===== src/rtl/conv_wb_buffer.sv =====
// conv_wb_buffer: write-back FIFO between conv2d and the shared image memory.
// Result writes from conv2d are queued, then drained one entry per granted
// cycle through a req/gnt port. Committed pixels are counted so that a single
// frame_done pulse marks the landing of the last pixel of an IMG_W x IMG_H frame.
module conv_wb_buffer #(
    parameter int IMG_W = 50,
    parameter int IMG_H = 50,
    parameter int AW    = 17,
    parameter int DW    = 12,
    parameter int DEPTH = 8
) (
    input  logic                     clk,
    input  logic                     rst,
    input  logic                     start,
    input  logic                     in_we,
    input  logic [AW-1:0]            in_addr,
    input  logic [DW-1:0]            in_data,
    output logic                     mem_req,
    input  logic                     mem_gnt,
    output logic                     mem_we,
    output logic [AW-1:0]            mem_addr,
    output logic [DW-1:0]            mem_data,
    output logic [$clog2(DEPTH):0]   level,
    output logic                     frame_done,
    output logic                     overflow,
    output logic                     addr_err
);

    localparam int PIX = IMG_W * IMG_H;
    localparam int PW  = $clog2(DEPTH);
    localparam int LW  = PW + 1;
    localparam int CW  = $clog2(PIX + 1);

    localparam logic [AW-1:0] PIX_A      = AW'(PIX);
    localparam logic [CW-1:0] PIX_C      = CW'(PIX);
    localparam logic [CW-1:0] PIX_LAST_C = CW'(PIX - 1);
    localparam logic [LW-1:0] DEPTH_L    = LW'(DEPTH);

    // Entry storage; contents are only meaningful between rd_ptr and wr_ptr,
    // so it carries no reset.
    logic [AW-1:0] addr_mem [DEPTH];
    logic [DW-1:0] data_mem [DEPTH];

    logic [PW-1:0] rd_ptr;
    logic [PW-1:0] wr_ptr;
    logic [CW-1:0] count;

    logic          in_range;
    logic          push_ok;
    logic          full;
    logic          pop;
    logic          push_acc;
    logic          wr_en;
    logic [PW-1:0] wr_idx;

    // Push/pop qualification. A full FIFO still accepts a push when the head
    // leaves in the same cycle; start flushes first, so its push always fits.
    always_comb begin
        in_range = in_addr < PIX_A;
        push_ok  = in_we & in_range;
        full     = (level == DEPTH_L);
        pop      = mem_req & mem_gnt;
        push_acc = push_ok & (~full | pop);
        wr_en    = start ? push_ok : push_acc;
        wr_idx   = start ? '0 : wr_ptr;
    end

    // Memory-side view of the head entry; held at zero while empty so the
    // port is quiet after reset or flush.
    always_comb begin
        mem_req  = (level != '0);
        mem_we   = pop;
        mem_addr = mem_req ? addr_mem[rd_ptr] : '0;
        mem_data = mem_req ? data_mem[rd_ptr] : '0;
    end

    // Entry write at the tail (slot 0 when the same cycle flushes).
    always_ff @(posedge clk) begin
        if (wr_en) begin
            addr_mem[wr_idx] <= in_addr;
            data_mem[wr_idx] <= in_data;
        end
    end

    // Pointers, occupancy, commit counter and status flags.
    always_ff @(posedge clk) begin
        if (rst) begin
            rd_ptr     <= '0;
            wr_ptr     <= '0;
            level      <= '0;
            count      <= '0;
            frame_done <= 1'b0;
            overflow   <= 1'b0;
            addr_err   <= 1'b0;
        end else if (start) begin
            rd_ptr     <= '0;
            wr_ptr     <= push_ok ? PW'(1) : '0;
            level      <= push_ok ? LW'(1) : '0;
            count      <= '0;
            frame_done <= 1'b0;
            overflow   <= 1'b0;
            addr_err   <= in_we & ~in_range;
        end else begin
            if (push_acc) begin
                wr_ptr <= wr_ptr + PW'(1);
            end
            if (pop) begin
                rd_ptr <= rd_ptr + PW'(1);
            end
            case ({push_acc, pop})
                2'b10:   level <= level + LW'(1);
                2'b01:   level <= level - LW'(1);
                default: level <= level;
            endcase
            // The counter saturates at a full frame, so later commits never
            // produce a second pulse.
            if (pop && (count != PIX_C)) begin
                count <= count + CW'(1);
            end
            frame_done <= pop && (count == PIX_LAST_C);
            if (push_ok && !push_acc) begin
                overflow <= 1'b1;
            end
            if (in_we && !in_range) begin
                addr_err <= 1'b1;
            end
        end
    end

endmodule


===== config.mk =====
export PLATFORM = ihp-sg13g2
export DESIGN_NAME = conv_wb_buffer
export DESIGN_NICKNAME = d
export VERILOG_FILES = /design/src/rtl/conv_wb_buffer.sv
export SDC_FILE = /design/constraint.sdc
export NUM_CORES = 1
export LEC_CHECK = 0
export ABC_AREA = 1
export BUFFER_PORTS_ARGS = -buffer_cell sg13g2_buf_2
export CAP_MARGIN = 10
export CORE_ASPECT_RATIO = 0.8
export CORE_MARGIN = 20
export CORE_UTILIZATION = 50
export CTS_BUF_LIST = sg13g2_buf_8
export CTS_CLUSTER_DIAMETER = 200
export DETAILED_ROUTE_END_ITERATION = 8
export GPL_TIMING_DRIVEN = 0
export PLACE_DENSITY_LB_ADDON = 0.1
export SLEW_MARGIN = 0
export SYNTH_ARGS = -nofsm -noshare
export SYNTH_HDL_FRONTEND = slang
export SYNTH_SLANG_ARGS = --single-unit

===== constraint.sdc =====
create_clock -name clk -period 1.5 [get_ports clk]
set_clock_uncertainty 0.05 [all_clocks]
set_input_delay 0.075 -clock clk [delete_from_list [all_inputs] [get_ports clk]]
set_output_delay 0.075 -clock clk [all_outputs]
set_load 0.03 [all_outputs]

===== ihp-sg13g2_excerpts/config.mk =====
# From ihp-sg13g2/config.mk (excerpt)
# The design's config.mk overrides what is set with ?=.
export DONT_USE_CELLS += \
sg13g2_lgcp_1 \
sg13g2_sighold \
sg13g2_slgcp_1 \
sg13g2_dfrbp_2
export CORE_MARGIN ?= 17.5
export PLACE_DENSITY ?= 0.65
export MIN_ROUTING_LAYER    ?= Metal2
export MAX_ROUTING_LAYER    ?= Metal5

===== ihp-sg13g2_excerpts/tech.lef =====
# From ihp-sg13g2/lef/sg13g2_tech.lef (excerpt)
LAYER Metal2
  TYPE ROUTING ;
  DIRECTION VERTICAL ;
  PITCH 0.48 ;
  WIDTH 0.20 ;
END Metal2
LAYER Metal3
  TYPE ROUTING ;
  DIRECTION HORIZONTAL ;
  PITCH 0.42 ;
  WIDTH 0.20 ;
END Metal3
LAYER Metal4
  TYPE ROUTING ;
  DIRECTION VERTICAL ;
  PITCH 0.48 ;
  WIDTH 0.20 ;
END Metal4
LAYER Metal5
  TYPE ROUTING ;
  DIRECTION HORIZONTAL ;
  PITCH 0.42 ;
  WIDTH 0.20 ;
END Metal5
# From ihp-sg13g2/lef/sg13g2_stdcell.lef (excerpt)
SITE CoreSite
  CLASS CORE ;
  SIZE 0.48 BY 3.78 ;
END CoreSite

===== ihp-sg13g2_excerpts/setRC.tcl =====
# From ihp-sg13g2/setRC.tcl (excerpt)
# Resistance in kohm and capacitance in pF, per um of wire. Final timing uses extracted values instead.
set_layer_rc -layer Metal2 -resistance 2.53519E-03 -capacitance 1.69121E-04
set_layer_rc -layer Metal3 -resistance 1.54329E-03 -capacitance 1.82832E-04
set_layer_rc -layer Metal4 -resistance 6.31424E-04 -capacitance 1.66454E-04
set_layer_rc -layer Metal5 -resistance 6.84051E-04 -capacitance 8.57431E-05
set_wire_rc -signal -resistance 2.07259E-03 -capacitance 1.73072E-04
set_wire_rc -clock -resistance 2.48603E-03 -capacitance 1.44812E-04

===== ihp-sg13g2_excerpts/cells.lib =====
/* An excerpt, not the whole library; the values are those that the flow read. It holds, for a
   selection of cell families, the type with the most total area after synthesis of run 1. Some
   cells of the worst setup path after layout of run 1 are included. Some of that path's arcs have
   their delay table, in full. Further tables are examples, with their first few index points only.
   Everything else is left out. */
/* ihp-sg13g2/lib/sg13g2_stdcell_typ_1p20V_25C.lib */
library (sg13g2_stdcell_typ_1p20V_25C) {
  delay_model : table_lookup;
  capacitive_load_unit (1,pf);
  leakage_power_unit : "1pW";
  time_unit : "1ns";
  voltage_unit : "1V";
  nom_temperature : 25;
  nom_voltage : 1.2;
  operating_conditions (sg13g2_stdcell_typ_1p20V_25C) {
    process : 1;
    temperature : 25;
    voltage : 1.2;
  }
  power_lut_template (POWER_7x7ds1) {
    variable_1 : input_transition_time;
    variable_2 : total_output_net_capacitance;
  }
  lu_table_template (TIMING_DELAY_7x7ds1) {
    variable_1 : input_net_transition;
    variable_2 : total_output_net_capacitance;
  }
  power_lut_template (passive_POWER_7x1ds1) {
    variable_1 : input_transition_time;
  }
  cell (sg13g2_a21oi_1) {
    area : 9.072;
    cell_leakage_power : 114.477;
    pin (Y) {
      direction : "output";
      function : "!((A1*A2)+B1)";
      max_capacitance : 0.3;
    }
    pin (A1) {
      direction : "input";
      capacitance : 0.00301392;
    }
    pin (A2) {
      direction : "input";
      capacitance : 0.00304949;
    }
    pin (B1) {
      direction : "input";
      capacitance : 0.00287829;
    }
  }
  cell (sg13g2_buf_8) {
    area : 23.5872;
    pin (X) {
      direction : "output";
      function : "A";
      max_capacitance : 2.4;
      timing () {
        related_pin : "A";
        timing_sense : positive_unate;
        timing_type : combinational;
        cell_rise (TIMING_DELAY_7x7ds1) {
          index_1 ("0.0186, 0.0966, 0.174, 0.3294, 0.6408, 1.263, 2.5074");
          index_2 ("0.001, 0.1872, 0.312, 0.5184, 0.864, 1.44, 2.4");
          values ( \
            "0.0558704, 0.128711, 0.172578, 0.244419, 0.365035, 0.565099, 0.898737", \
            "0.0936785, 0.167695, 0.211413, 0.283443, 0.403843, 0.604508, 0.938082", \
            "0.118276, 0.194256, 0.23788, 0.309986, 0.430223, 0.630608, 0.964049", \
            "0.153844, 0.234287, 0.277558, 0.348997, 0.468887, 0.668695, 1.00243", \
            "0.202884, 0.292883, 0.335451, 0.406911, 0.526009, 0.725633, 1.05896", \
            "0.269509, 0.377137, 0.419155, 0.489546, 0.608051, 0.806617, 1.13888", \
            "0.359444, 0.487487, 0.536873, 0.606497, 0.725066, 0.923544, 1.25452" \
          );
        }
      }
    }
    pin (A) {
      direction : "input";
      capacitance : 0.00856578;
    }
  }
  cell (sg13g2_dfrbpq_1) {
    area : 48.9888;
    cell_leakage_power : 510.516;
    pin (Q) {
      direction : "output";
      function : "IQ";
      max_capacitance : 0.3;
    }
    pin (CLK) {
      direction : "input";
      capacitance : 0.00276968;
      internal_power () {
        rise_power (passive_POWER_7x1ds1) {
          index_1 ("0.0186, 0.0966, 0.174");
          values ( \
            "0.0110468, 0.0106605, 0.0106869" \
          );
        }
      }
    }
    pin (D) {
      direction : "input";
      capacitance : 0.00141962;
    }
    pin (RESET_B) {
      direction : "input";
      capacitance : 0.00508666;
    }
    ff (IQ,IQN) {
      clear : "RESET_B'";
      clocked_on : "CLK";
      next_state : "D";
    }
  }
  cell (sg13g2_dfrbpq_2) {
    area : 50.8032;
    pin (Q) {
      direction : "output";
      function : "IQ";
      max_capacitance : 0.6;
      timing () {
        related_pin : "CLK";
        timing_sense : non_unate;
        timing_type : rising_edge;
        cell_fall (TIMING_DELAY_7x7ds1) {
          index_1 ("0.0186, 0.0966, 0.174, 0.3294, 0.6408, 1.263, 2.5074");
          index_2 ("0.001, 0.0468, 0.078, 0.1296, 0.216, 0.36, 0.6");
          values ( \
            "0.166796, 0.229169, 0.264228, 0.321604, 0.417295, 0.576601, 0.841756", \
            "0.204373, 0.266674, 0.301771, 0.359087, 0.454836, 0.614001, 0.879566", \
            "0.229688, 0.291984, 0.327085, 0.384473, 0.480137, 0.639458, 0.904642", \
            "0.266348, 0.328652, 0.363775, 0.42114, 0.516847, 0.676008, 0.941281", \
            "0.317347, 0.379652, 0.414753, 0.472102, 0.567793, 0.727, 0.992259", \
            "0.386113, 0.448498, 0.483598, 0.540978, 0.636648, 0.795895, 1.06114", \
            "0.47277, 0.535037, 0.570129, 0.627507, 0.723248, 0.882508, 1.14765" \
          );
        }
      }
    }
    pin (CLK) {
      direction : "input";
      capacitance : 0.00277906;
    }
    pin (D) {
      direction : "input";
      capacitance : 0.00142328;
    }
    pin (RESET_B) {
      direction : "input";
      capacitance : 0.00513072;
    }
    ff (IQ,IQN) {
      clear : "RESET_B'";
      clocked_on : "CLK";
      next_state : "D";
    }
  }
  cell (sg13g2_inv_1) {
    area : 5.4432;
    cell_leakage_power : 63.0032;
    pin (Y) {
      direction : "output";
      function : "!(A)";
      max_capacitance : 0.3;
    }
    pin (A) {
      direction : "input";
      capacitance : 0.00286745;
    }
  }
  cell (sg13g2_inv_4) {
    area : 10.8864;
    pin (Y) {
      direction : "output";
      function : "!(A)";
      max_capacitance : 1.2;
      timing () {
        related_pin : "A";
        timing_sense : negative_unate;
        timing_type : combinational;
        cell_rise (TIMING_DELAY_7x7ds1) {
          index_1 ("0.0186, 0.0966, 0.174, 0.3294, 0.6408, 1.263, 2.5074");
          index_2 ("0.001, 0.0936, 0.156, 0.2592, 0.432, 0.72, 1.2");
          values ( \
            "0.01671, 0.0844096, 0.127816, 0.19952, 0.319393, 0.519524, 0.852236", \
            "0.031066, 0.126824, 0.17191, 0.243966, 0.363921, 0.563875, 0.897199", \
            "0.0379709, 0.16034, 0.210845, 0.285806, 0.406411, 0.6062, 0.939507", \
            "0.0459545, 0.212193, 0.275806, 0.363018, 0.491678, 0.694287, 1.02737", \
            "0.0547583, 0.287164, 0.373185, 0.487323, 0.642389, 0.864387, 1.20605", \
            "0.0626853, 0.384039, 0.507319, 0.662527, 0.868879, 1.14411, 1.53181", \
            "0.0663318, 0.503964, 0.678712, 0.903827, 1.19042, 1.56368, 2.05668" \
          );
        }
      }
    }
    pin (A) {
      direction : "input";
      capacitance : 0.0112211;
    }
  }
  cell (sg13g2_nand2_1) {
    area : 7.2576;
    cell_leakage_power : 81.2456;
    pin (Y) {
      direction : "output";
      function : "!(A*B)";
      max_capacitance : 0.3;
    }
    pin (A) {
      direction : "input";
      capacitance : 0.00288593;
    }
    pin (B) {
      direction : "input";
      capacitance : 0.00297812;
    }
  }
  cell (sg13g2_o21ai_1) {
    area : 9.072;
    cell_leakage_power : 126.64;
    pin (Y) {
      direction : "output";
      function : "!((A1+A2)*B1)";
      max_capacitance : 0.3;
      internal_power () {
        related_pin : "B1";
        rise_power (POWER_7x7ds1) {
          index_1 ("0.0186, 0.0966, 0.174");
          index_2 ("0.001, 0.0234");
          values ( \
            "0.00172614, 0.00224959", \
            "0.00156982, 0.00200902", \
            "0.00172095, 0.00186158" \
          );
        }
      }
    }
    pin (A1) {
      direction : "input";
      capacitance : 0.00337155;
    }
    pin (A2) {
      direction : "input";
      capacitance : 0.0033406;
    }
    pin (B1) {
      direction : "input";
      capacitance : 0.00320963;
    }
  }
}

---- After elaboration in Yosys (flattened, before gate mapping) ----
Memory sizes are Yosys's and may differ from the RTL's. A register that Yosys moved wholly into a read port is not among the register bits.
Index checks and enable logic that the tools add are counted.
Widths: inputs -> output; s select.
word-level totals
  word-level logic and storage cells ...... 56
  bits in writable memories ............... 232
  output and inout port bits .............. 38
  memories kept ........................... 2
  flip-flop bits (word level) ............. 25
  bits of input ports ..................... 34
cells by class
  $add $sub $neg .......................... 5
  bitwise gates (word level) .............. 7
  order comparisons ....................... 1
  equal/unequal tests ..................... 5
  reductions and logical operators ........ 11
  mux-type cells .......................... 18
memory list
  memory    depth  width  read ports  clocked after Yosys merged registers in  write ports  line  text
  addr_mem  8      17     1           1                                        1            41    logic [AW-1:0] addr_mem [DEPTH];
  data_mem  8      12     1           1                                        1            42    logic [DW-1:0] data_mem [DEPTH];
operators by type and width
  cell                   count
  $mux 3                 7
  $lt 17x12->1 const B   1
  $mux 17                1
  $add 12x1->12 const B  1
  $eq 12x12->1 const B   1
  $mux 12                1
  $ne 12x12->1 const B   1
  $pmux 4 s2             1
  $mux 1                 7
  $add 3x1->3 const B    2
  $add 4x1->4 const B    1
  $and 1x1->1            4
  $eq 4x4->1 const B     1
  $logic_and 1x1->1      4
  $mux 4                 1
  $reduce_bool 2->1      2
  $reduce_bool 4->1      1
  $sub 4x1->4 const B    1
  $reduce_bool 3->1      1
  $eq 2x1->1 const B     1
  $eq 2x2->1 const B     1
  $logic_not 1->1        2
  $not 1->1              2
  $reduce_or 2->1        1
  $or 1x1->1             1

---- Logic depth before layout (Yosys ltp) ----
Gate-level depths: netlist of run 1.
  depth in word-level cells ............... 7
  mapped depth ............................ 15
  mapped depth without buffers ............ 14

---- Worst setup path before layout of run 1 ----
No wires, ideal clock.
  path type ............................... reg-to-reg
  start ................................... register level[0]
  end ..................................... register count[5]
  buffers on the path ..................... 1
  stages on the path, launching flop included .. 14
  setup time .............................. 0.122 ns
  required time ........................... 1.328 ns
  arrival ................................. 1.397 ns
  clock period less this slack ............ 1.569 ns
  slack ................................... -0.069 ns
  cells stage by stage .................... dfrbpq_1 -> buf_4 -> nor3_1 -> inv_1 -> nor2_2 -> nor2_2 -> nand2_2 -> inv_4 -> nand2_1 -> nor2_2 -> inv_2 -> nor3_2 -> and2_1 -> nor3_2
between the ends
  longest elaborated chain between the ends .. 3
RTL lines
  what                    line  text
  from (decl)             23    output logic [$clog2(DEPTH):0] level,
  from (signal assigned)  98    level <= push_ok ? LW'(1) : '0;
  from (signal assigned)  111   2'b10: level <= level + LW'(1);
  from (signal assigned)  112   2'b01: level <= level - LW'(1);
  $reduce_bool 4->1       71    mem_req = (level != '0);
  $and 1x1->1             62    pop = mem_req & mem_gnt;
  via mem_we              20    output logic mem_we,
  $logic_and 1x1->1       117   if (pop && (count != PIX_C)) begin
  to (signal assigned)    118   count <= count + CW'(1);
  to (decl)               46    logic [CW-1:0] count;
The timed path passes the listed nets, and every way through them passes these cells.
A chain may end at the register's enable or synchronous reset.

---- Use of the excerpt's cells after synthesis of run 1 ----
cells by type
  cell type         count  area (µm²)
  dfrbpq_1          260    12737.1
  o21ai_1           302    2739.7
  nand2_1           254    1843.4
  a21oi_1           112    1016.1
  inv_1             132    718.5
  buf_8             5      117.9
  inv_4             3      32.7
  other types (27)  316    3085.2
  all cells         1384   22290.6

---- Slew, load and delay along the final worst setup path of run 1 ----
With extracted wires. A load is pins plus wire; the timer also models wire resistance, so a delay can differ from the table's value at that load.
launch
  path type ............................... reg-to-output
  launch clock arrival .................... 0.2838 ns
arcs
  cell type  arc       transitions   wire delay to the input (ns)  slew at the input (ns)  load capacitance (pF)  cell delay (ns)
  dfrbpq_2   CLK to Q  rise to fall  0.0000                        0.0312                  0.0453                 0.2318
  inv_4      A to Y    fall to rise  0.0020                        0.0827                  0.0562                 0.0822
  buf_8      A to X    rise to rise  0.0008                        0.0744                  0.0286                 0.0937
  buf_8      A to X    rise to rise  0.0004                        0.0294                  0.0545                 0.0818
  buf_2      A to X    rise to rise  0.0007                        0.0392                  0.0297                 0.1097
  buf_8      A to X    rise to rise  0.0007                        0.0701                  0.0592                 0.1027
  a21oi_2    A1 to Y   rise to fall  0.0029                        0.0433                  0.0045                 0.0526
  a22oi_1    A2 to Y   fall to rise  0.0000                        0.0372                  0.0155                 0.1538
  a21oi_2    A1 to Y   rise to fall  0.0004                        0.1623                  0.0203                 0.1321
  buf_8      A to X    fall to fall  0.0006                        0.0960                  0.0328                 0.1112
at the end point
  arrival ................................. 1.4444 ns
  required time ........................... 1.3750 ns
  slack ................................... -0.0694 ns

==> flow_results.org, run 1 <==
** STA
- The tightest hold path in the finished design has a slack of approximately 0.036 ns.
- Unrepaired setup endpoints after global routing :: true
- The count of pins over their slew limit was 0.
- The worst path uses 105% of the clock period.
- Pins over their fanout limit :: 0
- Final critical path time including I/O delays and setup :: 1.57 ns
- At the pin with the least slew margin, the transition time is around 0.44 ns.
- Based on the critical path, the design can be clocked at up to 0.637 GHz.
- Remaining max-slew budget at the tightest pin :: roughly 83%
- Setup violation total in the final timing report :: 26
- The hold violation total from the final report is 0.
- Least setup slack across all paths after layout :: -0.0694 ns

** GRT
- First-pass GRT wire length :: about 82,000 um
- Number of global-route vias before repair :: approximately 11,000
- The number of antenna violations at the first check in global routing is 0.
- Entering global routing, the biggest net connects 9 pins.
- Grt total ovfl :: 0
- Global routing used between 10% and 20% of the available tracks across all layers.

** CTS
- TritonCTS clock tree :: done
- The tree built by TritonCTS fans out to 260 sinks.
- Clock transition at the registers of the reported paths :: approximately 0.040 ns
- Clk Latency, worst-skew pair :: roughly 0.29 ns
- Max Root-Sink Buffers :: 3
- CTS root buf :: sg13g2_buf_8
- Cts bufs inserted :: 42
- The H-tree generated during clock tree synthesis spans 3 levels.

** Run status
- The flow ran to the end, but the final reports show violations.
- The final reports fail on setup timing.

** Min path
- The startpoint identified for the worst hold timing path is in_addr[6].
- Instance count along the most critical hold path :: 4
- Type of the tightest min-delay check :: input port to flip-flop
- The path with the worst hold slack has its endpoint at addr_mem[6][6]$_DFFE_PP_.

** Run
- Maximum capacitance violations :: 0

** Placed design
- Input and output buffers added on the ports amount to just under 70.
- Once detailed placement completed, the half-perimeter wirelength came to about 42,000 um.
- Routability-driven placement finished with a final weighted congestion of 0.497.
- Post-place setup slack :: -0.779 ns

** Logic synthesis
- Sequential area share after synthesis :: 57.1%
- In the post-synthesis netlist, the biggest area contributors are sg13g2_dfrbpq_1 57%, sg13g2_o21ai_1 12%, sg13g2_nand2_1 8.3%.
- Simple-Gate Fraction of Synth Area :: between 10% and 20%
- After synthesis, the largest family of logic cells by area is compound AO/OA/AOI/OAI gates.
- Measured against the total synthesized area, the mux share comes to 1.95%.
- Seq cells post-synth :: 260
- Of the post-synthesis cell area, the dominant cell type holds a little under three fifths.
- Cell type with the largest total area after synthesis :: sg13g2_dfrbpq_1
- In this run, distinct cell masters in the synthesized netlist total 34.
- Top_reg_cell synth :: sg13g2_dfrbpq_1
- Synthesis produced 1,384 cells.
- Post-synthesis instance area :: 22,300 um2
- Count of yosys warnings during synthesis :: 1
- Summing the areas of all compound-gate instances in the mapped netlist gives between 10% and 20% of the synthesized area.
- In this run the mean area of a mapped cell was around 16 um2.
- Parity-gate share of the synthesized area counting xor and xnor cells :: less than 1%

** Finish
- At the end of the flow, the number of nets in the layout was 1,958.
- The library cell used most frequently in the layout, excluding fill and tap cells, is sg13g2_o21ai_1.
- In the layout the commonest cells are 302 x sg13g2_o21ai_1, 260 x sg13g2_tiehi, 255 x sg13g2_dfrbpq_1.
- The filler cells instantiated in the layout total 2,038.
- Area occupied by registers :: 12,700 um2
- Inserted Diodes :: 0
- Final core area utilization :: 68.8%
- Area of combinational cells with multiple inputs :: slightly above 8000 um2
- The post-route netlist has between 20% and 30% of its cells at a drive strength greater than 1.
- Compared with the post-synthesis result, the final layout area differs by 34.8%.

** Setup path
- STA classifies the critical path endpoint as a primary output.
- Worst path arrival time :: approximately 1.4 ns
- Measured in cells, the most critical reg-to-reg path has a length of 15.
- Worst R2R Setup Slack :: -0.04 ns
- Cells along the critical path :: inv_4, buf_8, buf_8, buf_2, buf_8, a21oi_2, a22oi_1, a21oi_2, buf_8
- Critical R2R Launch :: level[0]$_SDFFE_PP0P_
- STA classifies the critical path startpoint as a flip-flop.
- Largest incremental delay on the critical path :: between 0.2 and 0.25 ns
- Slowest stage cell, crit path :: sg13g2_dfrbpq_2
- The critical path is of the flip-flop to primary output type.
- Most common cell on crit path :: sg13g2_buf_8
- The endpoint identified for the worst register-to-register timing path is level[3]$_SDFFE_PP0P_.
- In this run the worst path has a maximum fanout of 8.
- For the worst setup path, the data required time is 1.37 ns.

** Power
- Power share of the sequential group :: between 60% and 70%
- In this run switching power makes up approximately 17% of total power.
- Power spread over the standard cell area amounts to roughly 490 nW/um2.
- Total power :: approximately 15 mW
- Fraction of power consumed by combinational cells :: 7.3%
- Internal power of the cells :: ~12 mW
- For this design the total switching power over the nets is approximately 2.5 mW.
- The clock network burns 28.7% of the power.
- VDD sags by at most about 0.011 V.
- Leakage :: around 1100 nW

** Die
- Width of the die :: about 280 um
- In this run the core area contains about 50 standard-cell rows.
- Tap Count :: 0
- Die Y :: roughly 230 um
- In this run the count of I/O pins placed on the die edge is just over 70.
- Core area :: about 44,000 um2
- Die ar. :: between 60,000 and 70,000 um2
- The initial utilization of the core area, before any placement, comes to roughly half.

** Drt
- Count of routing violations after the opening detailed-route iteration :: approximately 570
- Via count of the routed design :: 11,100
- After detailed routing, the total wire length is about 56,000 um.
- Final ANT Viol Nets :: 0
- The first detailed-routing pass took 5 iterations.
- Via density per instance :: about 5.8
- After detailed routing, the number of remaining DRC violations is 0.
- Routed WL per cell :: 29.1 um
[critical path, delay by kind of cell, from the launching register on]
family | cells | cell delay, ns
AO/OA/AOI/OAI | 3 | 0.33
buffers and inverters | 6 | 0.57
flip-flops | 1 | 0.23
[power groups by stage]
| stage | logic [mW] | registers, mW | clock network, mW |
|---|---|---|---|
| 2_1_floorplan | 0.493 | 9.59 | 0 |
| 3_3_place_gp | 0.749 | 9.59 | 0 |
| 3_5_place_dp | 0.769 | 9.59 | 0 |
| 4_1_cts | 0.970 | 9.50 | 4.24 |
| 5_1_grt | 1.17 | 9.50 | 4.49 |
| 6_report | 1.08 | 9.50 | 4.25 |
[stage by stage]
| stage | TNS [ns] | area (um2) | instances |
|---|---|---|---|
| 2_1_floorplan | 0 | 24200 | 1643 |
| 3_3_place_gp | -66.43 | 24800 | 1712 |
| 3_5_place_dp | -129.98 | 25400 | 1797 |
| 4_1_cts | -0.517 | 28900 | 1893 |
| 5_1_grt | -4.44 | 30100 | 1930 |
| 6_report | -0.810 | 30100 | 1930 |
[layout make-up]
cell class	instances	share of cell area [%]
plain buffers	86	4.91
clock buffers	49	3.85
clock inverters	1	0.0362
inverters	136	2.66
multi-input cells	897	27.5
flip-flops and latches	260	42.4
tie cells	260	6.28
repair buffers	241	12.3
[registers in the layout (all words and copies together), names as in the netlist, named ones only]
| name | count |
|---|---|
| addr_err | 1 |
| rd_ptr | 3 |
| wr_ptr | 3 |
| count | 12 |
| frame_done | 1 |
| addr_mem | 136 |
| level | 4 |
| overflow | 1 |
| data_mem | 96 |
[kinds of logic after synthesis]
| logic type | after synthesis |
|---|---|
| AO/OA/AOI/OAI | 451 |
| AND/OR/NAND/NOR | 416 |
| XOR/XNOR | 6 |
| flip-flops | 260 |
| multiplexers | 24 |
| other | 1 |
| buffers and inverters | 226 |
[cell usage after synthesis, drive strengths merged (3+ instances only)]
cell type,instances
and2,3
a221oi,6
buf,90
o21ai,302
dfrbpq,260
nor2b,16
xor2,3
a22oi,30
nor3,11
xnor2,3
nor4,4
a21oi,112
mux2,24
nor2,82
nand3,9
inv,136
or2,3
nand2,261
nand2b,24
[how the worst max path moves through the flow]
stage,endpoint,slack (ns)
final,mem_data[3],-0.07
after global routing,mem_addr[13],-0.19
after CTS,mem_data[3],-0.08
after detailed placement,data_mem[2][2]$_DFFE_PP_,-0.78
after global placement,mem_data[3],-0.45
after floorplan,count[5]$_SDFFE_PP0P_,0.006
[metal layers]
layer / vias to the layer above / wire, um / global-route usage [%]
Metal5: - / 83 / 0
Metal4: 8 / 2290 / 0.326
Metal3: 322 / 26500 / 19.6
Metal2: 5171 / 27300 / 26.4
Metal1: 5601 / - / -
[repair_timing]
action                                  CTS  global route
hold buffers                              3             0
endpoints found under the setup margin  265           229
resized for setup                       320           132
endpoints found under the hold margin     8             0
setup buffers                            47            43
pin swaps                                52            43
Note: power is estimated with default switching activity, not from simulation.
==> run 2, diff against run 1 <==
BUFFER_PORTS_ARGS = -buffer_cell sg13g2_buf_4   (was -buffer_cell sg13g2_buf_2)
==> flow_results.org, run 2 (same netlist as run 1, synthesis figures left out) <==
** STA
- The count of pins over their slew limit came to 0.
- Setup violation total in the final timing report :: 28
- Final critical path time including I/O delays and setup :: between 1.5 and 2 ns
- In the finished design, the share of the clock period the worst path needs comes to 108%.
- At the pin with the least slew margin, the transition time is 0.397 ns.
- Unrepaired setup endpoints after global routing :: true
- The max-fanout violation count was 0.
- For this run, the top clock speed supported by timing is 0.619 GHz.
- Measured against its own limit, the worst slew margin works out to a little over four fifths.
- Fin. Hold Viols :: 0
- In the post-route analysis, the smallest setup slack over all paths is -0.115 ns.

** CTS
- Counting along the longest clock path gives a buffer depth of 3.
- CTS root buf :: sg13g2_buf_8
- TritonCTS created 42 clock buffers.
- TritonCTS built the clock tree.
- The H-tree generated during clock tree synthesis spans 3 levels.
- CTS sink cnt :: 260
- For the worst-skew pair, the clock arrives at the later sink with an insertion delay of between 0.2 and 0.3 ns.
- Clock transition at the registers of the reported paths :: approximately 0.03 ns

** Setup path
- Cells along the critical path :: inv_4, buf_8, buf_16, buf_16, buf_16, buf_1, o21ai_1, o21ai_1, o21ai_1, a21oi_1, buf_4
- The critical path is of the flip-flop to primary output type.
- Number of cells on the worst reg-to-reg path :: 16
- In this design, the stage delay of the slowest critical-path cell is 0.24 ns.
- STA classifies the critical path endpoint as a primary output.
- In this run the critical register-to-register path is captured at level[3]$_SDFFE_PP0P_.
- Critical R2R Launch :: level[0]$_SDFFE_PP0P_
- STA puts the critical path data arrival time at 1.49 ns.
- Data on the critical path is required at its endpoint by approximately 1.4 ns.
- Category of the worst setup path launch point :: flip-flop
- For this design, the slowest cell found on the critical path is sg13g2_dfrbpq_2.
- Highest net fanout along the worst path :: 8
- Worst R2R Setup Slack :: -0.03 ns

** GRT
- After global routing the overflow that remains totals 0.
- The first global-routing pass estimated a little over 80,000 um of wire.
- Global routing used approximately 11% of the available tracks.
- Number of global-route vias before repair :: around 11,000
- Initial antenna violation count :: 0
- Entering global routing, the biggest net connects 9 pins.

** Die
- The floorplan step defined a die boundary enclosing 63,200 um2.
- The die is around 280 um wide.
- For this configuration, the core starts out at a cell density of just over 50%.
- Core area :: between 40,000 and 50,000 um2
- 72 I/O pins were placed.
- The floorplan has between 40 and 50 rows.
- Tap Count :: 0
- In this run the vertical extent of the chip is approximately 230 um.

** Finish
- Once layout is complete, the utilization of the core stands at between 60% and 70%.
- Commonest cells after routing, fill and taps aside :: 302 x sg13g2_o21ai_1, 260 x sg13g2_tiehi, 254 x sg13g2_dfrbpq_1
- More flip-flops sit in one register than any other, and that register is addr_mem.
- Inserted Diodes :: 0
- In the final layout, the registers with the most flip-flops are addr_mem: 136 flops, data_mem: 96 flops, count: 12 flops.
- The final layout contains 1,957 nets.
- The register with the most flip-flops in the layout has approximately 140 of them.
- Fill cells in the final layout number 2,025.
- Synth-to-layout area growth :: 35.6%
- Share of final-layout standard cells stronger than drive strength 1 :: a little under 20%
- Leading cell type in the layout, fill and taps excluded :: sg13g2_o21ai_1

** Run
- Maximum capacitance violations :: 0

** Placed design
- Gpl congestion :: 0.495
- Input and output buffers added on the ports amount to just under 70.
- Summed over all nets, the half-perimeter wirelength after detailed placement is ~42,000 um.

** Power
- Pwr per Cell Area :: roughly 500 nW/um2
- Summing internal, switching and leakage power gives around 15 mW.
- Worst supply voltage drop on vdd :: approximately 0.012 V
- Leakage :: 1060 nW

** Run status
- Run status :: finished with violations
- The checks that failed: setup timing.

** Min path
- End point of the worst hold path :: addr_err$_SDFFE_PP0P_
- Type of the tightest min-delay check :: input port to flip-flop
- Instance count along the most critical hold path :: 5
- The worst hold path begins at in_addr[11].

** Drt
- For this block, the routed nets add up to between 50,000 and 60,000 um of wire.
- The final route contains ~11,000 vias.
- Residual DRC :: 0
- Final ANT Viol Nets :: 0
- After detailed routing, the average wire length per cell comes to approximately 29 um.
- After the first detailed-routing iteration, the DRC count stood at between 600 and 700.
- In the routed layout, each cell is associated on average with a via count of between 5 and 6.
- For this run, the detailed router's first-pass iteration total came to 5.
[run 2: worst max-delay path by stage]
stage,startpoint,endpoint,slack [ns],cells after the start
after global routing,flip-flop,mem_data[10],-0.26,11
after detailed placement,in_addr[6],addr_mem[3][10]$_DFFE_PP_,-0.77,19
after CTS,flip-flop,mem_addr[13],-0.09,9
after floorplan,level[0]$_SDFFE_PP0P_,count[5]$_SDFFE_PP0P_,0.006,13
after global placement,flip-flop,mem_data[3],-0.45,9
final,flip-flop,mem_data[10],-0.11,11
[run 2: metrics by stage]
step	instances	cell area (um2)	setup WS, ns	setup TNS (ns)	hold slack [ns]
floorplan	1643	24200	0.00610	0	0.139
global placement	1712	25200	-0.449	-64.90	0.214
detailed placement	1797	25800	-0.772	-127.44	0.213
CTS	1874	28800	-0.0882	-1.26	0.0143
global route	1929	30200	-0.261	-5.00	0.0438
finish	1929	30200	-0.115	-1.26	0.0408
[run 2: what timing repair did]
action	4_1_cts	5_1_grt
hold buffers	3	2
resized for setup	267	137
setup endpoints to repair	264	224
setup buffers	29	55
pin swaps	42	52
endpoints found under the hold margin	8	6
[run 2: cell type report]
cell class,instances,area (um2),share of cell area (%)
inverter,136,793,2.62
tie,260,1890,6.24
sequential,260,12700,42.2
buffer,84,1400,4.62
clock inverter,1,10.9,0.0360
multi-input combinational,897,8220,27.2
timing repair buffer,242,4020,13.3
clock buffer,49,1160,3.82
[run 2: report_power, final]
group | switching, mW | internal [mW]
Sequential | 0.0439 | 9.46
Clock | 1.85 | 2.41
Combinational | 0.627 | 0.506
[run 2: critical path, delay by kind of cell, from the launching register on]
kind / cells / cell delay (ns)
flops: 1 / 0.24
compound gates: 4 / 0.40
buf+inv: 7 / 0.57
[run 2: metal layers]
layer / global-route usage (%) / routed length (um)
Metal4: 0.374 / 2760
Metal5: 0.00541 / 114
Metal2: 25.7 / 27300
Metal3: 19.9 / 26700
==> run 3, diff against run 2 <==
ABC_AREA = 0   (was 1)
==> flow_results.org, run 3 <==
** GRT
- Global routing usage summed across all routing layers :: 8.85%
- Initial antenna violation count :: 0
- Number of global-route vias before repair :: around 8,300
- Entering global routing, the biggest net connects 9 pins.
- For this run the aggregate overflow at the end of global routing stands at 0.
- The first global-routing pass estimated roughly 63,000 um of wire.

** Setup path
- Along the worst path, the maximum fanout reaches 8.
- The slowest stage of the critical path is the sg13g2_or4_1 cell.
- At the worst endpoint, the required time is between 1.5 and 2 ns.
- Category of the critical setup timing path :: input port to flip-flop
- By instance count, the cell type seen most on the critical path is sg13g2_buf_16.
- Category of the worst setup path launch point :: input port
- The critical path goes through buf_8, buf_4, or4_1, a22oi_1, nand3b_1, buf_4, nor3_2, nand3_1, buf_4, buf_16, buf_16, buf_16, buf_16, mux2_1.
- In this design, the stage delay of the slowest critical-path cell is between 0.2 and 0.25 ns.
- The worst setup path is captured at a flip-flop.
- For the worst setup path, the data arrival time is around 1.7 ns.

** Logic synthesis
- Ranked by total cell area, the synthesized netlist is headed by sg13g2_dfrbpq_1 57%, sg13g2_mux2_1 14%, sg13g2_mux4_1 9.9%.
- Summed over all instances, the cell type with the most area after synthesis is sg13g2_dfrbpq_1.
- Portion of synthesized cell area occupied by the leading cell type :: between 50% and 60%
- In the synthesized netlist the dominant register cell turns out to be sg13g2_dfrbpq_1.
- Synthesis produced a netlist whose cell count is just under 900.
- Post-synthesis instance area :: about 22,000 um2
- Yosys instantiated no cell more often than sg13g2_dfrbpq_1.
- The share of the Yosys chip area taken by registers is roughly 57%.
- A synthesized cell averages ~26 um2.
- The number of different library cells used by synthesis comes to 38.
- By count the netlist is led by 260 x sg13g2_dfrbpq_1, 174 x sg13g2_mux2_1, 58 x sg13g2_mux4_1.
- Counting flops and latches in the post-synthesis netlist gives 260.
- Count of yosys warnings during synthesis :: 1

** STA
- Least setup slack across all paths after layout :: -0.0296 ns
- Max Clock Freq :: around 0.65 GHz
- Pins over their fanout limit :: 0
- Setup violations remaining at the end of the flow were counted as 4.
- Final worst-path cycle share :: 102%
- The worst path in the final design needs a cycle of around 1.5 ns, including I/O delays and setup.
- Unrepaired setup endpoints after global routing :: true
- Fin. Hold Viols :: 0
- Tightest Pin Transition :: ~0.23 ns
- Remaining max-slew budget at the tightest pin :: 90.9%
- Across all hold checks on the routed design, the worst slack comes to 0.0272 ns.
- Adding up every negative setup slack in the final design gives -0.0955 ns.
- The count of pins over their slew limit came to 0.

** Drt
- Final Routed Wirelength :: ~43,000 um
- For this run, design rule violations remaining after detail routing come to 0.
- In this run, the number of DRC markers left after iteration 0 of detailed routing was 269.
- The final route contains roughly 7,500 vias.
- Final ANT Viol Nets :: 0
- Using the TritonRoute via totals, the vias-per-cell ratio works out to ~5.5.
- Total iterations of the first detailed-routing run :: 4
- After detailed routing, the average wire length per cell comes to 31.6 um.

** Finish
- Inserted Diodes :: 0
- Share of final-layout standard cells stronger than drive strength 1 :: roughly 22%
- The library cell used most frequently in the layout, excluding fill and tap cells, is sg13g2_tiehi.
- Flip-flop count of the largest register after layout :: roughly 140
- Largest registers in the final layout :: addr_mem: 136 flops, data_mem: 96 flops, count: 12 flops
- Synth-to-layout area growth :: 29.6%
- The register with the most flip-flops in the final layout is addr_mem.
- Commonest cells after routing, fill and taps aside :: 260 x sg13g2_tiehi, 254 x sg13g2_dfrbpq_1, 174 x sg13g2_mux2_1
- Number of nets in the final layout :: about 1,400

** Die
- The die is ~230 um tall.
- For this design the top-level I/O count stands at between 70 and 80.
- Die ar. :: between 60,000 and 70,000 um2
- Across the placement rows, the number of tap cells is 0.
- Core area :: 43,700 um2
- In this run the core area contains between 40 and 50 standard-cell rows.
- Once the floorplan was initialized, standard cells occupied 51.1% of the core.
- In this run the horizontal extent of the chip is about 280 um.

** Power
- Across the VDD grid, the largest voltage drop is around 0.0083 V.
- For this design the ratio of total power to cell area is around 490 nW/um2.
- For this design the static power due to leakage is 1170 nW.

** CTS
- In this run the clock root is driven by a sg13g2_buf_8.
- Clk Latency, worst-skew pair :: slightly below 0.3 ns
- Cts bufs inserted :: 42
- TritonCTS built the clock tree.
- Max Root-Sink Buffers :: 3
- H-tree lvl count :: 3
- Clock transition at the registers of the reported paths :: around 0.030 ns
- The tree built by TritonCTS fans out to 260 sinks.

** Placed design
- HPWL Detailed :: 30,900 um
- Routability-driven placement finished with a final weighted congestion of about 0.5.
- Timing analysis after detailed placement gives a worst setup slack of -1.03 ns.
- IO Port Bufs :: 47

** Min path
- In this run the worst hold path is classified as input port to flip-flop.

** Run status
- Run status :: finished with violations
- The final reports fail on setup timing.

** Run
- Max-cap violations in this run came to 0.
-- run 3: cell types whose count changed in the layout (fill, tap and decap cells not counted), sizes merged, moves of 28 or more --
cell   change
a22oi     -28
nor2      -56
a21oi     -72
o21ai    -293
inv      -124
mux4      +58
buf       -82
and2      +30
nand2    -219
mux2     +171
-- run 3: cell type report --
type                       instances  area [um2]
fill                            1875       14800
sequential                       260       12700
multi-input combinational        511        8360
timing repair buffer             171        3160
tie                              260        1890
buffer                            82        1510
clock buffer                      49        1160
inverter                          12        72.6
clock inverter                     1        10.9
-- run 3: final timing paths --
kind	start	cells after the start	endpoint	slack, ns
setup / recovery	in_addr[5]	14	addr_mem[6][7]$_DFFE_PP_	-0.03
hold / removal	in_data[4]	2	data_mem[3][4]$_DFFE_PP_	0.03
setup reg to reg	level[0]$_SDFFE_PP0P_	12	addr_mem[6][7]$_DFFE_PP_	0
hold reg to reg	addr_mem[2][15]$_DFFE_PP_	1	addr_mem[2][15]$_DFFE_PP_	0.22
-- run 3: timing repair --
action / CTS / global route
endpoints found under the setup margin: 269 / 243
hold buffers: 11 / 3
setup buffers: 44 / 17
endpoints found under the hold margin: 21 / 3
pin swaps: 14 / 21
resized for setup: 231 / 52
-- run 3: logic make-up after synthesis --
| logic type | after synthesis | share of synthesized area (%) |
|---|---|---|
| buffers and inverters | 102 | 5.94 |
| AND/OR/NAND/NOR | 188 | 7.60 |
| AO/OA/AOI/OAI | 54 | 2.29 |
| multiplexers | 253 | 26.0 |
| flip-flops | 260 | 57.1 |
| XOR/XNOR | 16 | 1.04 |
| other | 1 | 0.0326 |
-- run 3: critical path: cells and delay by family --
family	cells	cell delay, ns
and+or+nand+nor	4	0.62
AOI/OAI and AO/OA	1	0.15
buffers and inverters	8	0.66
muxes	1	0.13
-- run 3: per-stage QoR --
step	total power [mW]	area, um2	utilization [%]	cells
floorplan	9.96	24200	-	1133
global route	14.6	28900	66.2	1346
CTS	14.3	28700	65.8	1338
detailed placement	10.1	25300	57.9	1239
global placement	10.0	24900	57.0	1180
finish	14.2	28900	66.2	1346
-- run 3: metal layers --
metal / GRT usage [%] / vias up / routed length [um] / part of all wire [%]
Metal5: 0 / - / 0 / 0
Metal2: 19.7 / 3363 / 21300 / 50
Metal4: 0.0347 / 0 / 418 / 0.98
Metal3: 16.0 / 51 / 20800 / 49
Metal1: - / 4051 / - / -
-- run 3: where the power goes --
group / total, mW / switching [mW] / internal [mW]
Clock: 4.21 / 1.79 / 2.41
Combinational: 0.490 / 0.247 / 0.243
Sequential: 9.54 / 0.0324 / 9.51
Total: 14.2 / 2.07 / 12.2
